<file path="src/rtl/garnet_reset_seq_if.sv">
// rtl/garnet_reset_seq_if.sv - control/status bundle between a reset-sequence requester and garnet_reset_seq
interface garnet_reset_seq_if #(
  parameter int NUM_CH    = 4,
  parameter int CNT_WIDTH = 8,
  parameter int TO_WIDTH  = 16
);
  logic                 start;
  logic [CNT_WIDTH-1:0] pre_cycles;
  logic [CNT_WIDTH-1:0] assert_cycles;
  logic [CNT_WIDTH-1:0] stagger;
  logic                 interrupt;
  logic [TO_WIDTH-1:0]  to_cycles;
  logic [NUM_CH-1:0]    rst_out;
  logic                 busy;
  logic                 done;
  logic                 timeout;

  modport master (
    output start, pre_cycles, assert_cycles, stagger, interrupt, to_cycles,
    input  rst_out, busy, done, timeout
  );

  modport slave (
    input  start, pre_cycles, assert_cycles, stagger, interrupt, to_cycles,
    output rst_out, busy, done, timeout
  );
endinterface

</file>
<file path="src/rtl/garnet_reset_seq.sv">
// rtl/garnet_reset_seq.sv - staggered multi-channel reset-pulse sequencer
// Optional interrupt watchdog compiled in with GARNET_RESET_SEQ_WATCHDOG_EN.
module garnet_reset_seq #(
  parameter int NUM_CH    = 4,
  parameter int CNT_WIDTH = 8,
  parameter int TO_WIDTH  = 16
) (
  input logic               clk,
  input logic               reset_n,
  garnet_reset_seq_if.slave bus
);
  // Wide enough for (NUM_CH-1)*stagger, so the release counter never wraps.
  localparam int RW = CNT_WIDTH + $clog2(NUM_CH);

  typedef enum logic [2:0] {
    IDLE,
    PRE,
    ASSERT,
    RELEASE,
    WAIT_IRQ,
    DONE
  } state_t;

  state_t               state, state_nxt;
  logic [CNT_WIDTH-1:0] cnt, cnt_nxt;
  logic [RW-1:0]        rel_cnt, rel_nxt;
  logic [CNT_WIDTH-1:0] pre_l, pre_nxt;
  logic [CNT_WIDTH-1:0] assert_l, assert_nxt;
  logic [CNT_WIDTH-1:0] stagger_l, stagger_nxt;
  logic [NUM_CH-1:0]    rst_q, rst_nxt;
  logic                 busy_q, busy_nxt;
  logic                 done_q, done_nxt;
  logic [CNT_WIDTH-1:0] assert_last;
  logic [RW-1:0]        rel_last;

`ifdef GARNET_RESET_SEQ_WATCHDOG_EN
  logic [TO_WIDTH-1:0]  to_l, to_nxt;
  logic [TO_WIDTH:0]    wd_cnt, wd_nxt, wd_inc;
  logic                 timeout_q, timeout_nxt;
`else
  logic                 unused_wd;
  assign unused_wd = ^{bus.interrupt, bus.to_cycles};
`endif

  // A zero assert length still produces a single-cycle pulse.
  assign assert_last = (assert_l == '0) ? '0 : assert_l - 1'b1;
  assign rel_last    = RW'(NUM_CH - 1) * RW'(stagger_l);

  always_comb begin
    state_nxt   = state;
    cnt_nxt     = cnt;
    rel_nxt     = rel_cnt;
    pre_nxt     = pre_l;
    assert_nxt  = assert_l;
    stagger_nxt = stagger_l;
`ifdef GARNET_RESET_SEQ_WATCHDOG_EN
    to_nxt      = to_l;
    wd_nxt      = wd_cnt;
    wd_inc      = wd_cnt + 1'b1;
    timeout_nxt = timeout_q;
`endif

    case (state)
      IDLE, DONE: begin
        if (bus.start) begin
          pre_nxt     = bus.pre_cycles;
          assert_nxt  = bus.assert_cycles;
          stagger_nxt = bus.stagger;
          cnt_nxt     = '0;
          rel_nxt     = '0;
`ifdef GARNET_RESET_SEQ_WATCHDOG_EN
          to_nxt      = bus.to_cycles;
          wd_nxt      = '0;
          timeout_nxt = 1'b0;
`endif
          state_nxt   = (bus.pre_cycles == '0) ? ASSERT : PRE;
        end
      end
      PRE: begin
        if (cnt == pre_l - 1'b1) begin
          cnt_nxt   = '0;
          state_nxt = ASSERT;
        end else begin
          cnt_nxt = cnt + 1'b1;
        end
      end
      ASSERT: begin
        if (cnt == assert_last) begin
          cnt_nxt   = '0;
          rel_nxt   = '0;
          state_nxt = RELEASE;
        end else begin
          cnt_nxt = cnt + 1'b1;
        end
      end
      RELEASE: begin
        if (rel_cnt == rel_last) begin
`ifdef GARNET_RESET_SEQ_WATCHDOG_EN
          wd_nxt    = '0;
          state_nxt = WAIT_IRQ;
`else
          state_nxt = DONE;
`endif
        end else begin
          rel_nxt = rel_cnt + 1'b1;
        end
      end
`ifdef GARNET_RESET_SEQ_WATCHDOG_EN
      WAIT_IRQ: begin
        // Interrupt has priority over an expiry in the same cycle.
        if (bus.interrupt) begin
          state_nxt = DONE;
        end else if (wd_inc >= {1'b0, to_l}) begin
          timeout_nxt = 1'b1;
          state_nxt   = DONE;
        end else begin
          wd_nxt = wd_inc;
        end
      end
`endif
      default: state_nxt = IDLE;
    endcase

    // Outputs are decoded from the next state so they register in step with it.
    rst_nxt = '0;
    if (state_nxt == ASSERT) begin
      rst_nxt = '1;
    end else if (state_nxt == RELEASE) begin
      for (int i = 0; i < NUM_CH; i++) begin
        rst_nxt[i] = (rel_nxt < RW'(i) * RW'(stagger_l));
      end
    end
    busy_nxt = (state_nxt == PRE) || (state_nxt == ASSERT) ||
               (state_nxt == RELEASE) || (state_nxt == WAIT_IRQ);
    done_nxt = (state_nxt == DONE) && (state != DONE);
  end

  always_ff @(posedge clk) begin
    if (!reset_n) begin
      state     <= IDLE;
      cnt       <= '0;
      rel_cnt   <= '0;
      pre_l     <= '0;
      assert_l  <= '0;
      stagger_l <= '0;
      rst_q     <= '0;
      busy_q    <= 1'b0;
      done_q    <= 1'b0;
`ifdef GARNET_RESET_SEQ_WATCHDOG_EN
      to_l      <= '0;
      wd_cnt    <= '0;
      timeout_q <= 1'b0;
`endif
    end else begin
      state     <= state_nxt;
      cnt       <= cnt_nxt;
      rel_cnt   <= rel_nxt;
      pre_l     <= pre_nxt;
      assert_l  <= assert_nxt;
      stagger_l <= stagger_nxt;
      rst_q     <= rst_nxt;
      busy_q    <= busy_nxt;
      done_q    <= done_nxt;
`ifdef GARNET_RESET_SEQ_WATCHDOG_EN
      to_l      <= to_nxt;
      wd_cnt    <= wd_nxt;
      timeout_q <= timeout_nxt;
`endif
    end
  end

  assign bus.rst_out = rst_q;
  assign bus.busy    = busy_q;
  assign bus.done    = done_q;
`ifdef GARNET_RESET_SEQ_WATCHDOG_EN
  assign bus.timeout = timeout_q;
`else
  assign bus.timeout = 1'b0;
`endif
endmodule

</file>
<file path="src/flat_wrapper.sv">
// flat-port wrapper written by rule: the top's interface ports become plain ports
module garnet_reset_seq_flat 
#(
  parameter int NUM_CH    = 4,
  parameter int CNT_WIDTH = 8,
  parameter int TO_WIDTH  = 16
)
  (clk, reset_n, bus_start, bus_pre_cycles, bus_assert_cycles, bus_stagger, bus_interrupt, bus_to_cycles, bus_rst_out, bus_busy, bus_done, bus_timeout);
  garnet_reset_seq_if #(.NUM_CH(NUM_CH), .CNT_WIDTH(CNT_WIDTH), .TO_WIDTH(TO_WIDTH)) bus_i ();
  input logic clk;
  input logic reset_n;
  input wire logic [$bits(bus_i.start)-1:0] bus_start;
  input wire logic [$bits(bus_i.pre_cycles)-1:0] bus_pre_cycles;
  input wire logic [$bits(bus_i.assert_cycles)-1:0] bus_assert_cycles;
  input wire logic [$bits(bus_i.stagger)-1:0] bus_stagger;
  input wire logic [$bits(bus_i.interrupt)-1:0] bus_interrupt;
  input wire logic [$bits(bus_i.to_cycles)-1:0] bus_to_cycles;
  output wire logic [$bits(bus_i.rst_out)-1:0] bus_rst_out;
  output wire logic [$bits(bus_i.busy)-1:0] bus_busy;
  output wire logic [$bits(bus_i.done)-1:0] bus_done;
  output wire logic [$bits(bus_i.timeout)-1:0] bus_timeout;
  assign bus_i.start = bus_start;
  assign bus_i.pre_cycles = bus_pre_cycles;
  assign bus_i.assert_cycles = bus_assert_cycles;
  assign bus_i.stagger = bus_stagger;
  assign bus_i.interrupt = bus_interrupt;
  assign bus_i.to_cycles = bus_to_cycles;
  assign bus_rst_out = bus_i.rst_out;
  assign bus_busy = bus_i.busy;
  assign bus_done = bus_i.done;
  assign bus_timeout = bus_i.timeout;
  garnet_reset_seq #(.NUM_CH(NUM_CH), .CNT_WIDTH(CNT_WIDTH), .TO_WIDTH(TO_WIDTH)) u_core (.clk(clk), .reset_n(reset_n), .bus(bus_i));
endmodule
</file>
<file path="config.mk">
export PLATFORM = asap7
export DESIGN_NAME = garnet_reset_seq_flat
export DESIGN_NICKNAME = d
export VERILOG_FILES = /design/src/rtl/garnet_reset_seq_if.sv /design/src/rtl/garnet_reset_seq.sv /design/src/flat_wrapper.sv
export SDC_FILE = /design/constraint.sdc
export NUM_CORES = 1
export LEC_CHECK = 0
export BUFFER_PORTS_ARGS = -buffer_cell BUFx4_ASAP7_75t_R
export CAP_MARGIN = 20
export CORE_ASPECT_RATIO = 0.6
export CORE_UTILIZATION = 29
export CORNER = BC
export DETAILED_ROUTE_END_ITERATION = 8
export MAX_ROUTING_LAYER = M5
export PLACE_DENSITY = 0.55
export REMOVE_ABC_BUFFERS = 1
export SYNTH_ARGS = -nofsm -noshare
export SYNTH_HDL_FRONTEND = slang
export SYNTH_SLANG_ARGS = --single-unit
</file>
<file path="constraint.sdc">
# times in ps, capacitances in fF
create_clock -name clk -period 600 [get_ports clk]
set_input_delay 60 -clock clk [delete_from_list [all_inputs] [get_ports clk]]
set_output_delay 60 -clock clk [all_outputs]
set_load 0.5 [all_outputs]
</file>
==> flow_summary.ini, run 1 <==
[run]
cap_violations = 0

[placement]
place_congestion = 0.636
dpl.cell_count = 619
io_buffers = 32
dpl.hpwl_um = 1160

[routing]
drt-total-wl_um = 1530
wl_per_cell_um = 2.43
drtAntennaViolNets = 0
first_pass_iters = 4
via_count = 4976
drc = 0
drt_iter0_drc = 147
routed_via_density = 7.94

[worst_setup_path]
critical_path.max_fanout = 16
cp-start-kind = flop
r2r_slack_ps = 156
rr_worst_depth = 12
critPathRequiredTime_ps = 645
crit_buf_inv = 1
startpoint = u_core.stagger_l[4]
path_cells = INVx1, AND4x1, AOI211x1, AO221x1, OR5x1, OA21x2, OA211x2, AO21x1, XNOR2x1, OR5x1, AO21x1, OA211x2
max_stage_delay_ps = 75
cp_top_family = compound AO/OA/AOI/OAI gates
crit_arrival_ps = 489
reg2reg_to = u_core.bus.rst_out[3]
path_class = flop to flop
worstSetupEndpointType = flop
critical_path.slowest_cell = DFFHQNx1
reg2reg_from = u_core.stagger_l[4]

[logic_synthesis]
yosys.area.top_type = DFFHQNx1
ys_ff_latch = 51
yosysTopAreaCellShare = 0.228
synthCells = 543
ys_top_cells_by_area = DFFHQNx1 (23%), XNOR2x2 (7.1%), AO21x1 (7.0%)
synth_flop_cell = DFFHQNx1
syn_avg_cell_area_sq_um = 0.120
synth_cell_types = 45
yosysSeqAreaShare = 0.228
syn_area_sq_um = 65.2
async_flop_share = 0
ys_warn_count = 1

[timing]
fin_skew_ps = 4.45
fin_crit_sh = 0.739
final-hold-violation-count = 0
fin_crit_ps = 444
setup_viol = 0
rsz0062_at_grt = no
fmax_mhz = 2250
fin_worst_hold_slack_ps = 35.7
max_slew_margin = 0.597
report.final.slew_viol_count = 0
tns_ps = 0
worst_pin_slew_ps = 129

[layout]
final_util = 0.311
finalNetCount = 586
multiInputGateArea_sq_um = 44.7
num-fill-cells = 982
antenna_cells = 0
instances_no_fill = 627
syn_to_final_growth_pct = 4.60
drive_above_1_share = 0.370
register_area_sq_um = 14.9

[cts]
htreeDepth = 2
ctsResizeCount = 0
postCtsSetupBuffers = 0
cts_tree = built
cts_buffers = 5
clkLatencyLatePin_ps = 47
cts_hold_buf = 0
clockBufferDepth = 2
numClockSinks = 51
path_clk_slew_ps = 24
ctsRootBufferMaster = BUFx4

[pwr]
power_uw = 460
p_per_area_nw_per_um2 = 6750
p_leak_uw = 0.0456
irDropWorstVdd_v = 0.00149

[floorplan]
initial_utilization = 0.298
num_rows = 42
die_h_um = 13.6
die_w_um = 21.4
die_area_sq_um = 291
io_pins = 51
core_sq_um = 219

[global_routing]
grt_pass1_vias = 4341
gr-total-overflow = 0
grt_pass1_wl_um = 2330
track_usage = 0.0827
grt_max_degree = 42

[hold_path]
hold_start = bus_stagger[4]
min_to = u_core.stagger_l[4]
worst_hold_path_type = input port to flop
whs_path_depth = 2

[outcome]
run_status = complete, no violations
-- stage by stage --
step / area, sq um / setup slack (ps)
floorplan: 61.4 / 181
global placement: 67.3 / 157
detailed placement: 67.3 / 156
CTS: 68.2 / 159
global route: 68.2 / 146
finish: 68.2 / 156
-- how the worst max path moves through the flow --
| stage | end | slack [ps] | cells past startpoint |
|---|---|---|---|
| after floorplan | u_core.bus.rst_out[3] | 181 | 11 |
| after global placement | u_core.bus.rst_out[3] | 157 | 12 |
| after detailed placement | u_core.bus.rst_out[3] | 156 | 12 |
| after CTS | u_core.bus.rst_out[3] | 159 | 12 |
| after global routing | u_core.bus.rst_out[3] | 146 | 12 |
| final | u_core.bus.rst_out[3] | 156 | 12 |
-- state kept, by name (all words and copies together), names as in the netlist, 3 cells and up --
register	flops
u_core.assert_l	8
u_core.bus.rst_out	4
u_core.cnt	8
u_core.pre_l	8
u_core.rel_cnt	10
u_core.stagger_l	8
u_core.state	3
-- power by group --
group          total [uW]  internal, uW  switching, uW
combinational         211           114           96.8
sequential            168           144           24.2
clock                81.3          33.8           47.5
-- Yosys cell counts (5+ instances only) --
library cell	number
OR3x1	24
AO21x1	52
XOR2x2	9
MAJx2	7
OR2x2	12
OA211x2	38
BUFx2	27
XNOR2x2	29
AO221x1	5
OR4x1	12
AND2x2	20
NAND2x1	51
DFFHQNx1	51
INVx1	39
AND3x1	22
AOI21x1	8
BUFx3	6
OAI22x1	5
AND4x1	16
OAI21x1	14
NOR2x1	20
OA21x2	26
-- cell families after synthesis --
family | count (synthesis) | synth area share
and+or+nand+nor | 189 | 0.270
AOI/OAI and AO/OA | 170 | 0.297
buffers and inverters | 83 | 0.0863
DFF | 51 | 0.228
xor gates and xnor gates | 42 | 0.104
adders and majority gates | 7 | 0.0141
other | 1 | 0.000671
-- worst register-to-register path: cells and delay by family (launching register included) --
kind                      cells  stage delay, ps
AOI/OAI and AO/OA             7             184
and+or+nand+nor               3             108
DFF                           1              75
buffers and inverters         1              45
xor gates and xnor gates      1              29
-- cells in the final DEF (no fill, tap or decap), types with 2 or more instances in the layout --
| cell | n |
|---|---|
| AO32x1 | 2 |
| AND2x2 | 20 |
| OAI21x1 | 14 |
| AO31x2 | 2 |
| XOR2x2 | 9 |
| AND5x1 | 3 |
| AND4x1 | 16 |
| NAND3x1 | 2 |
| OAI22x1 | 5 |
| INVx2 | 2 |
| OA21x2 | 26 |
| DFFHQNx1 | 51 |
| OR4x1 | 12 |
| OR2x2 | 12 |
| NAND2x1 | 51 |
| OA22x2 | 4 |
| XNOR2x1 | 4 |
| BUFx4 | 37 |
| AOI21x1 | 8 |
| AO21x1 | 52 |
| XNOR2x2 | 29 |
| AO211x2 | 3 |
| AND3x1 | 22 |
| OA211x2 | 38 |
| MAJx2 | 7 |
| OR5x1 | 4 |
| OA31x2 | 2 |
| OR3x1 | 24 |
| AO221x1 | 5 |
| NOR2x1 | 20 |
| BUFx3 | 2 |
| INVx1 | 39 |
| AO22x1 | 4 |
-- routing by layer --
layer  GRT usage  wire length, um
M2         0.189              801
M3        0.0969              581
M4        0.0136              113
M5        0.0115               28
M6             -                0
M7             -                0
-- final cells by class --
class,count,area share
multi-input cells,408,0.655
flip-flops and latches,51,0.218
repair buffers,34,0.0504
well taps,84,0.0359
inverters,41,0.0267
clock buffers,6,0.0109
clock inverters,2,0.00256
tie cells,1,0.000641
Power figures use the tool's default switching activity.
==> run 2: changes to the inputs <==
PLACE_DENSITY = 0.57   (was 0.55)
clock period = 362 ps   (was 600 ps; I/O delays follow)
==> flow_summary.ini, run 2 (same netlist as run 1, synthesis figures left out) <==
[layout]
layout_common_cells = BUFx3 (56), NAND2x1 (50), DFFHQNx1 (50)
antenna_cells = 0
num-fill-cells = 1036
drive_above_1_share = 0.448
final_common_cell = BUFx3
register_area_sq_um = 14.9
largest_reg_flops = 10
final_area_sq_um = 75.0
syn_to_final_growth_pct = 15.0
multiInputGateArea_sq_um = 44.8
instances_no_fill = 691
finalNetCount = 650
largest-register = u_core.rel_cnt

[worst_setup_path]
path_class = flop to flop
path_cells = BUFx6f, OR4x1, AND5x1, AO21x1, XOR2x2, AND4x1, AO21x2, BUFx3, OAI21x1, AND3x1, OR5x1, OA31x2, AO21x1, OA211x2
critical_path.slowest_cell = DFFHQNx1
critPathRequiredTime_ps = 408
cp-start-kind = flop
crit_arrival_ps = 407
worstSetupEndpointType = flop
critical_path.max_fanout = 11
max_stage_delay_ps = 41
cpMostUsedCell = AO21x1

[global_routing]
gr-total-overflow = 0
grt_busiest_layer = M2
m2_usage = 0.182
grt_use_m3 = 0.101
track_usage = 0.0827
grt_pass1_vias = 4638
grt_max_degree = 42
use_m4 = 0.0160
grt_pass1_wl_um = 2360

[placement]
dpl_cell_area_sq_um = 73.3
dp_slack_ps = -2.85
place_congestion = 0.646
dpl.hpwl_um = 1190
dpl.cell_count = 681
io_buffers = 32

[cts]
numClockSinks = 51
path_clk_slew_ps = 25
htreeDepth = 2
cts_tree = built
clockBufferDepth = 2
ctsRootBufferMaster = BUFx4
clkLatencyLatePin_ps = 47
cts_buffers = 5

[floorplan]
die_h_um = 13.6
die_w_um = 21.4
initial_utilization = 0.298
num_rows = 42
core_sq_um = 219
io_pins = 51
die_area_sq_um = 291

[pwr]
p_per_area_nw_per_um2 = 11000
p_leak_uw = 0.0546
irDropWorstVdd_v = 0.00305
power_uw = 828

[routing]
first_pass_iters = 4
drtAntennaViolNets = 0
via_count = 5161
drt-total-wl_um = 1510
drt_iter0_drc = 140
drc = 0
wl_per_cell_um = 2.18
routed_via_density = 7.47

[timing]
fin_crit_ps = 360
final-hold-violation-count = 0
rsz0062_at_grt = yes
fin_skew_ps = 4.05
setup_viol = 0
report.final.slew_viol_count = 0
fmax_mhz = 2770
fin_ws_ps = 1.50
worst_pin_slew_ps = 102
max_slew_margin = 0.681
fin_crit_sh = 0.996

[run]
cap_violations = 0

[hold_path]
worst_hold_path_type = input port to flop

[outcome]
run_status = complete, no violations
==> run 2: cell count changes in the layout (fill, tap and decap cells not counted), moves of 3 or more <==
cell	change
BUFx3	+54
AO21x1	-3
BUFx6f	+10
AO21x2	+3
==> run 2: final timing paths <==
kind	start	to	slack, ps	depth (start not counted)
worst max-delay path	u_core.stagger_l[5]	u_core.bus.rst_out[3]	2	14
worst min-delay path	bus_stagger[4]	u_core.stagger_l[4]	12	2
worst max register to register	u_core.stagger_l[5]	u_core.bus.rst_out[3]	2	14
worst min register to register	u_core.pre_l[7]	u_core.pre_l[7]	60	2
==> run 2: through the flow <==
step | TNS, ps | util | hold slack [ps]
after floorplan | -129 | - | 35.7
after global placement | -1.40 | 0.334 | 58.2
after detailed placement | -5.99 | 0.334 | 58.5
after CTS | 0 | 0.340 | 11.1
after global routing | -11.5 | 0.342 | 9.93
final | 0 | 0.342 | 11.8
==> run 2: worst max-delay path, delay by kind of cell, from the launching register on <==
| kind | cells | cell delay (ps) |
|---|---|---|
| AND/OR/NAND/NOR | 5 | 127 |
| AO/OA/AOI/OAI | 6 | 121 |
| flip-flops | 1 | 41 |
| buffers and inverters | 2 | 36 |
| XOR/XNOR | 1 | 29 |
==> run 2: timing repair <==
item / 4_1_cts / 5_1_grt
resized for setup: 1 / 7
setup buffers: 0 / 2
pin swaps: 0 / 4
hold buffers: 0 / 0
endpoints found under the setup margin: 1 / 3
==> run 2: cell type report <==
type	instances	area share
tap	84	0.0327
multi-input combinational	408	0.598
inverter	41	0.0245
clock buffer	6	0.0126
tie	1	0.000583
sequential	51	0.199
timing repair buffer	98	0.128
clock inverter	2	0.00525
==> run 2: layer usage <==
layer | part of all wire | routed length [um]
M7 | 0 | 0
M5 | 0.017 | 25
M4 | 0.090 | 136
M2 | 0.50 | 753
M6 | 0 | 0
M3 | 0.39 | 590
==> run 2: where the power goes <==
group | leakage [uW] | switching, uW | internal [uW]
Combinational | 0.0453 | 188 | 223
Clock | 0.000980 | 82.8 | 74.5
Sequential | 0.00834 | 20.3 | 239
==> run 3: changes to the inputs <==
ABC_AREA = 1   (was unset)
==> flow_summary.ini, run 3 <==
[floorplan]
num_rows = 42
io_pins = 51
die_w_um = 21.3
core_sq_um = 218
die_h_um = 13.6
initial_utilization = 0.297
die_area_sq_um = 289

[logic_synthesis]
ys_ff_latch = 51
ys_warn_count = 1
synth_common_cells = INVx1 (79), NAND2x1 (60), NOR2x1 (53)
ys_top_cells_by_area = DFFHQNx1 (23%), XOR2x2 (8.7%), NAND2x1 (8.1%)
synth_flop_cell = DFFHQNx1
yosysSeqAreaShare = 0.230
syn_area_sq_um = 64.7
yosys.area.top_type = DFFHQNx1
async_flop_share = 0
synth_cell_types = 39
synth.most_common_cell = INVx1
yosysTopAreaCellShare = 0.230
syn_avg_cell_area_sq_um = 0.116
synthCells = 559

[routing]
first_pass_iters = 3
routed_via_density = 6.73
drt-total-wl_um = 1390
drt_iter0_drc = 54
via_count = 4803
wl_per_cell_um = 1.95
drc = 0
drtAntennaViolNets = 0

[worst_setup_path]
startpoint = u_core.stagger_l[2]
path_class = flop to flop
critPathRequiredTime_ps = 398
rr_worst_depth = 18
worstSetupEndpointType = flop
critical_path.max_fanout = 6
crit_arrival_ps = 391
cp-start-kind = flop
reg2reg_from = u_core.stagger_l[2]

[pwr]
p_per_area_nw_per_um2 = 9580
p_leak_uw = 0.0519
irDropWorstVdd_v = 0.00237

[layout]
finalNetCount = 674
antenna_cells = 0
instances_no_fill = 714
syn_to_final_growth_pct = 15.4
drive_above_1_share = 0.373
layout_common_cells = INVx1 (79), NAND2x1 (58), NOR2x1 (52), BUFx3 (52), DFFHQNx1 (46)
largest_reg_flops = 10
final_area_sq_um = 74.6
largest-register = u_core.rel_cnt
final_common_cell = INVx1

[global_routing]
track_usage = 0.0779
gr-total-overflow = 0
grt_max_degree = 35
grt_pass1_wl_um = 2190
grt_pass1_vias = 4225

[timing]
report.final.slew_viol_count = 0
fin_ws_ps = 6.84
rsz0062_at_grt = yes
fin_crit_sh = 0.981
worst_pin_slew_ps = 75.7
fin_worst_hold_slack_ps = 8.85
final-hold-violation-count = 0
setup_viol = 0
fin_crit_ps = 355
max_slew_margin = 0.763
fin_skew_ps = 3.96
fmax_mhz = 2820

[placement]
dpl.hpwl_um = 1130
dpl_cell_area_sq_um = 71.9
dpl.cell_count = 688
dp_slack_ps = -1.75
io_buffers = 32
place_congestion = 0.597

[cts]
ctsRootBufferMaster = BUFx4
clockBufferDepth = 2
numClockSinks = 51
cts_buffers = 5
path_clk_slew_ps = 23
clkLatencyLatePin_ps = 45
htreeDepth = 2
cts_tree = built

[run]
cap_violations = 0

[hold_path]
whs_path_depth = 2
hold_start = bus_stagger[1]
worst_hold_path_type = input port to flop

[outcome]
run_status = complete, no violations
run 3: final timing paths:
path | end | slack, ps
setup / recovery | u_core.bus.rst_out[3] | 7
hold / removal | u_core.stagger_l[1] | 9
setup reg to reg | u_core.bus.rst_out[3] | 7
hold reg to reg | u_core.pre_l[7] | 44
run 3: logic make-up (layout without fill, tap and decap cells):
| kind of cell | count (synthesis) | after routing | share of synthesized area |
|---|---|---|---|
| compound gates | 163 | 163 | 0.281 |
| xor+xnor | 43 | 43 | 0.107 |
| buf+inv | 113 | 184 | 0.0924 |
| flops | 51 | 51 | 0.230 |
| other cells | 1 | 1 | 0.000676 |
| simple gates | 188 | 188 | 0.289 |
run 3: area by class of cell:
cell class | count | area [sq um]
Fill cell | 1011 | 143
Multi-Input combinational cell | 394 | 44.0
Tap cell | 84 | 2.45
Tie cell | 1 | 0.0437
Inverter | 90 | 4.13
Clock buffer | 7 | 0.860
Timing Repair Buffer | 87 | 8.25
Sequential cell | 51 | 14.9
run 3: critical path, stage by stage (launching register included):
cell	delay (ps)
DFFHQNx1	41
BUFx6f	16
XOR2x2	29
XOR2x2	27
XOR2x2	20
NAND2x1	11
NOR2x1	14
NAND3x1	22
NOR2x2	16
NAND3x2	19
NAND2x2	12
INVx3	11
NAND2x2	8
OAI21x1	28
XOR2x1	24
NOR2x1	11
NAND2x1	12
AOI21x1	9
OAI21x1	10
run 3: what timing repair did:
action / in CTS / in global routing
gates resized for setup: 1 / 8
pin swaps: 0 / 15
setup buffers: 0 / 19
gates cloned: 0 / 0
endpoints found under the setup margin: 1 / 3
hold buffers: 0 / 0
run 3: metal layers:
metal / up-vias / GRT usage / wire length, um
M7: - / - / 0
M4: 19 / 0.0111 / 91
M2: 2635 / 0.176 / 739
M1: 1954 / - / -
M3: 195 / 0.0966 / 548
M5: 0 / 0.00728 / 15
M6: 0 / - / 0
run 3: per-stage QoR:
stage | TNS [ps] | total power [uW] | util
after floorplan | 0 | 517 | -
after global placement | -0.104 | 574 | 0.330
after detailed placement | -2.49 | 577 | 0.330
after CTS | 0 | 703 | 0.334
after global routing | -20.0 | 739 | 0.342
final | 0 | 715 | 0.342
run 3: power by group:
group	internal [uW]	leakage (uW)	switching (uW)
clock network	58.8	0.000696	72.5
registers	229	0.00851	15.6
logic	166	0.0427	173
total	454	0.0519	261
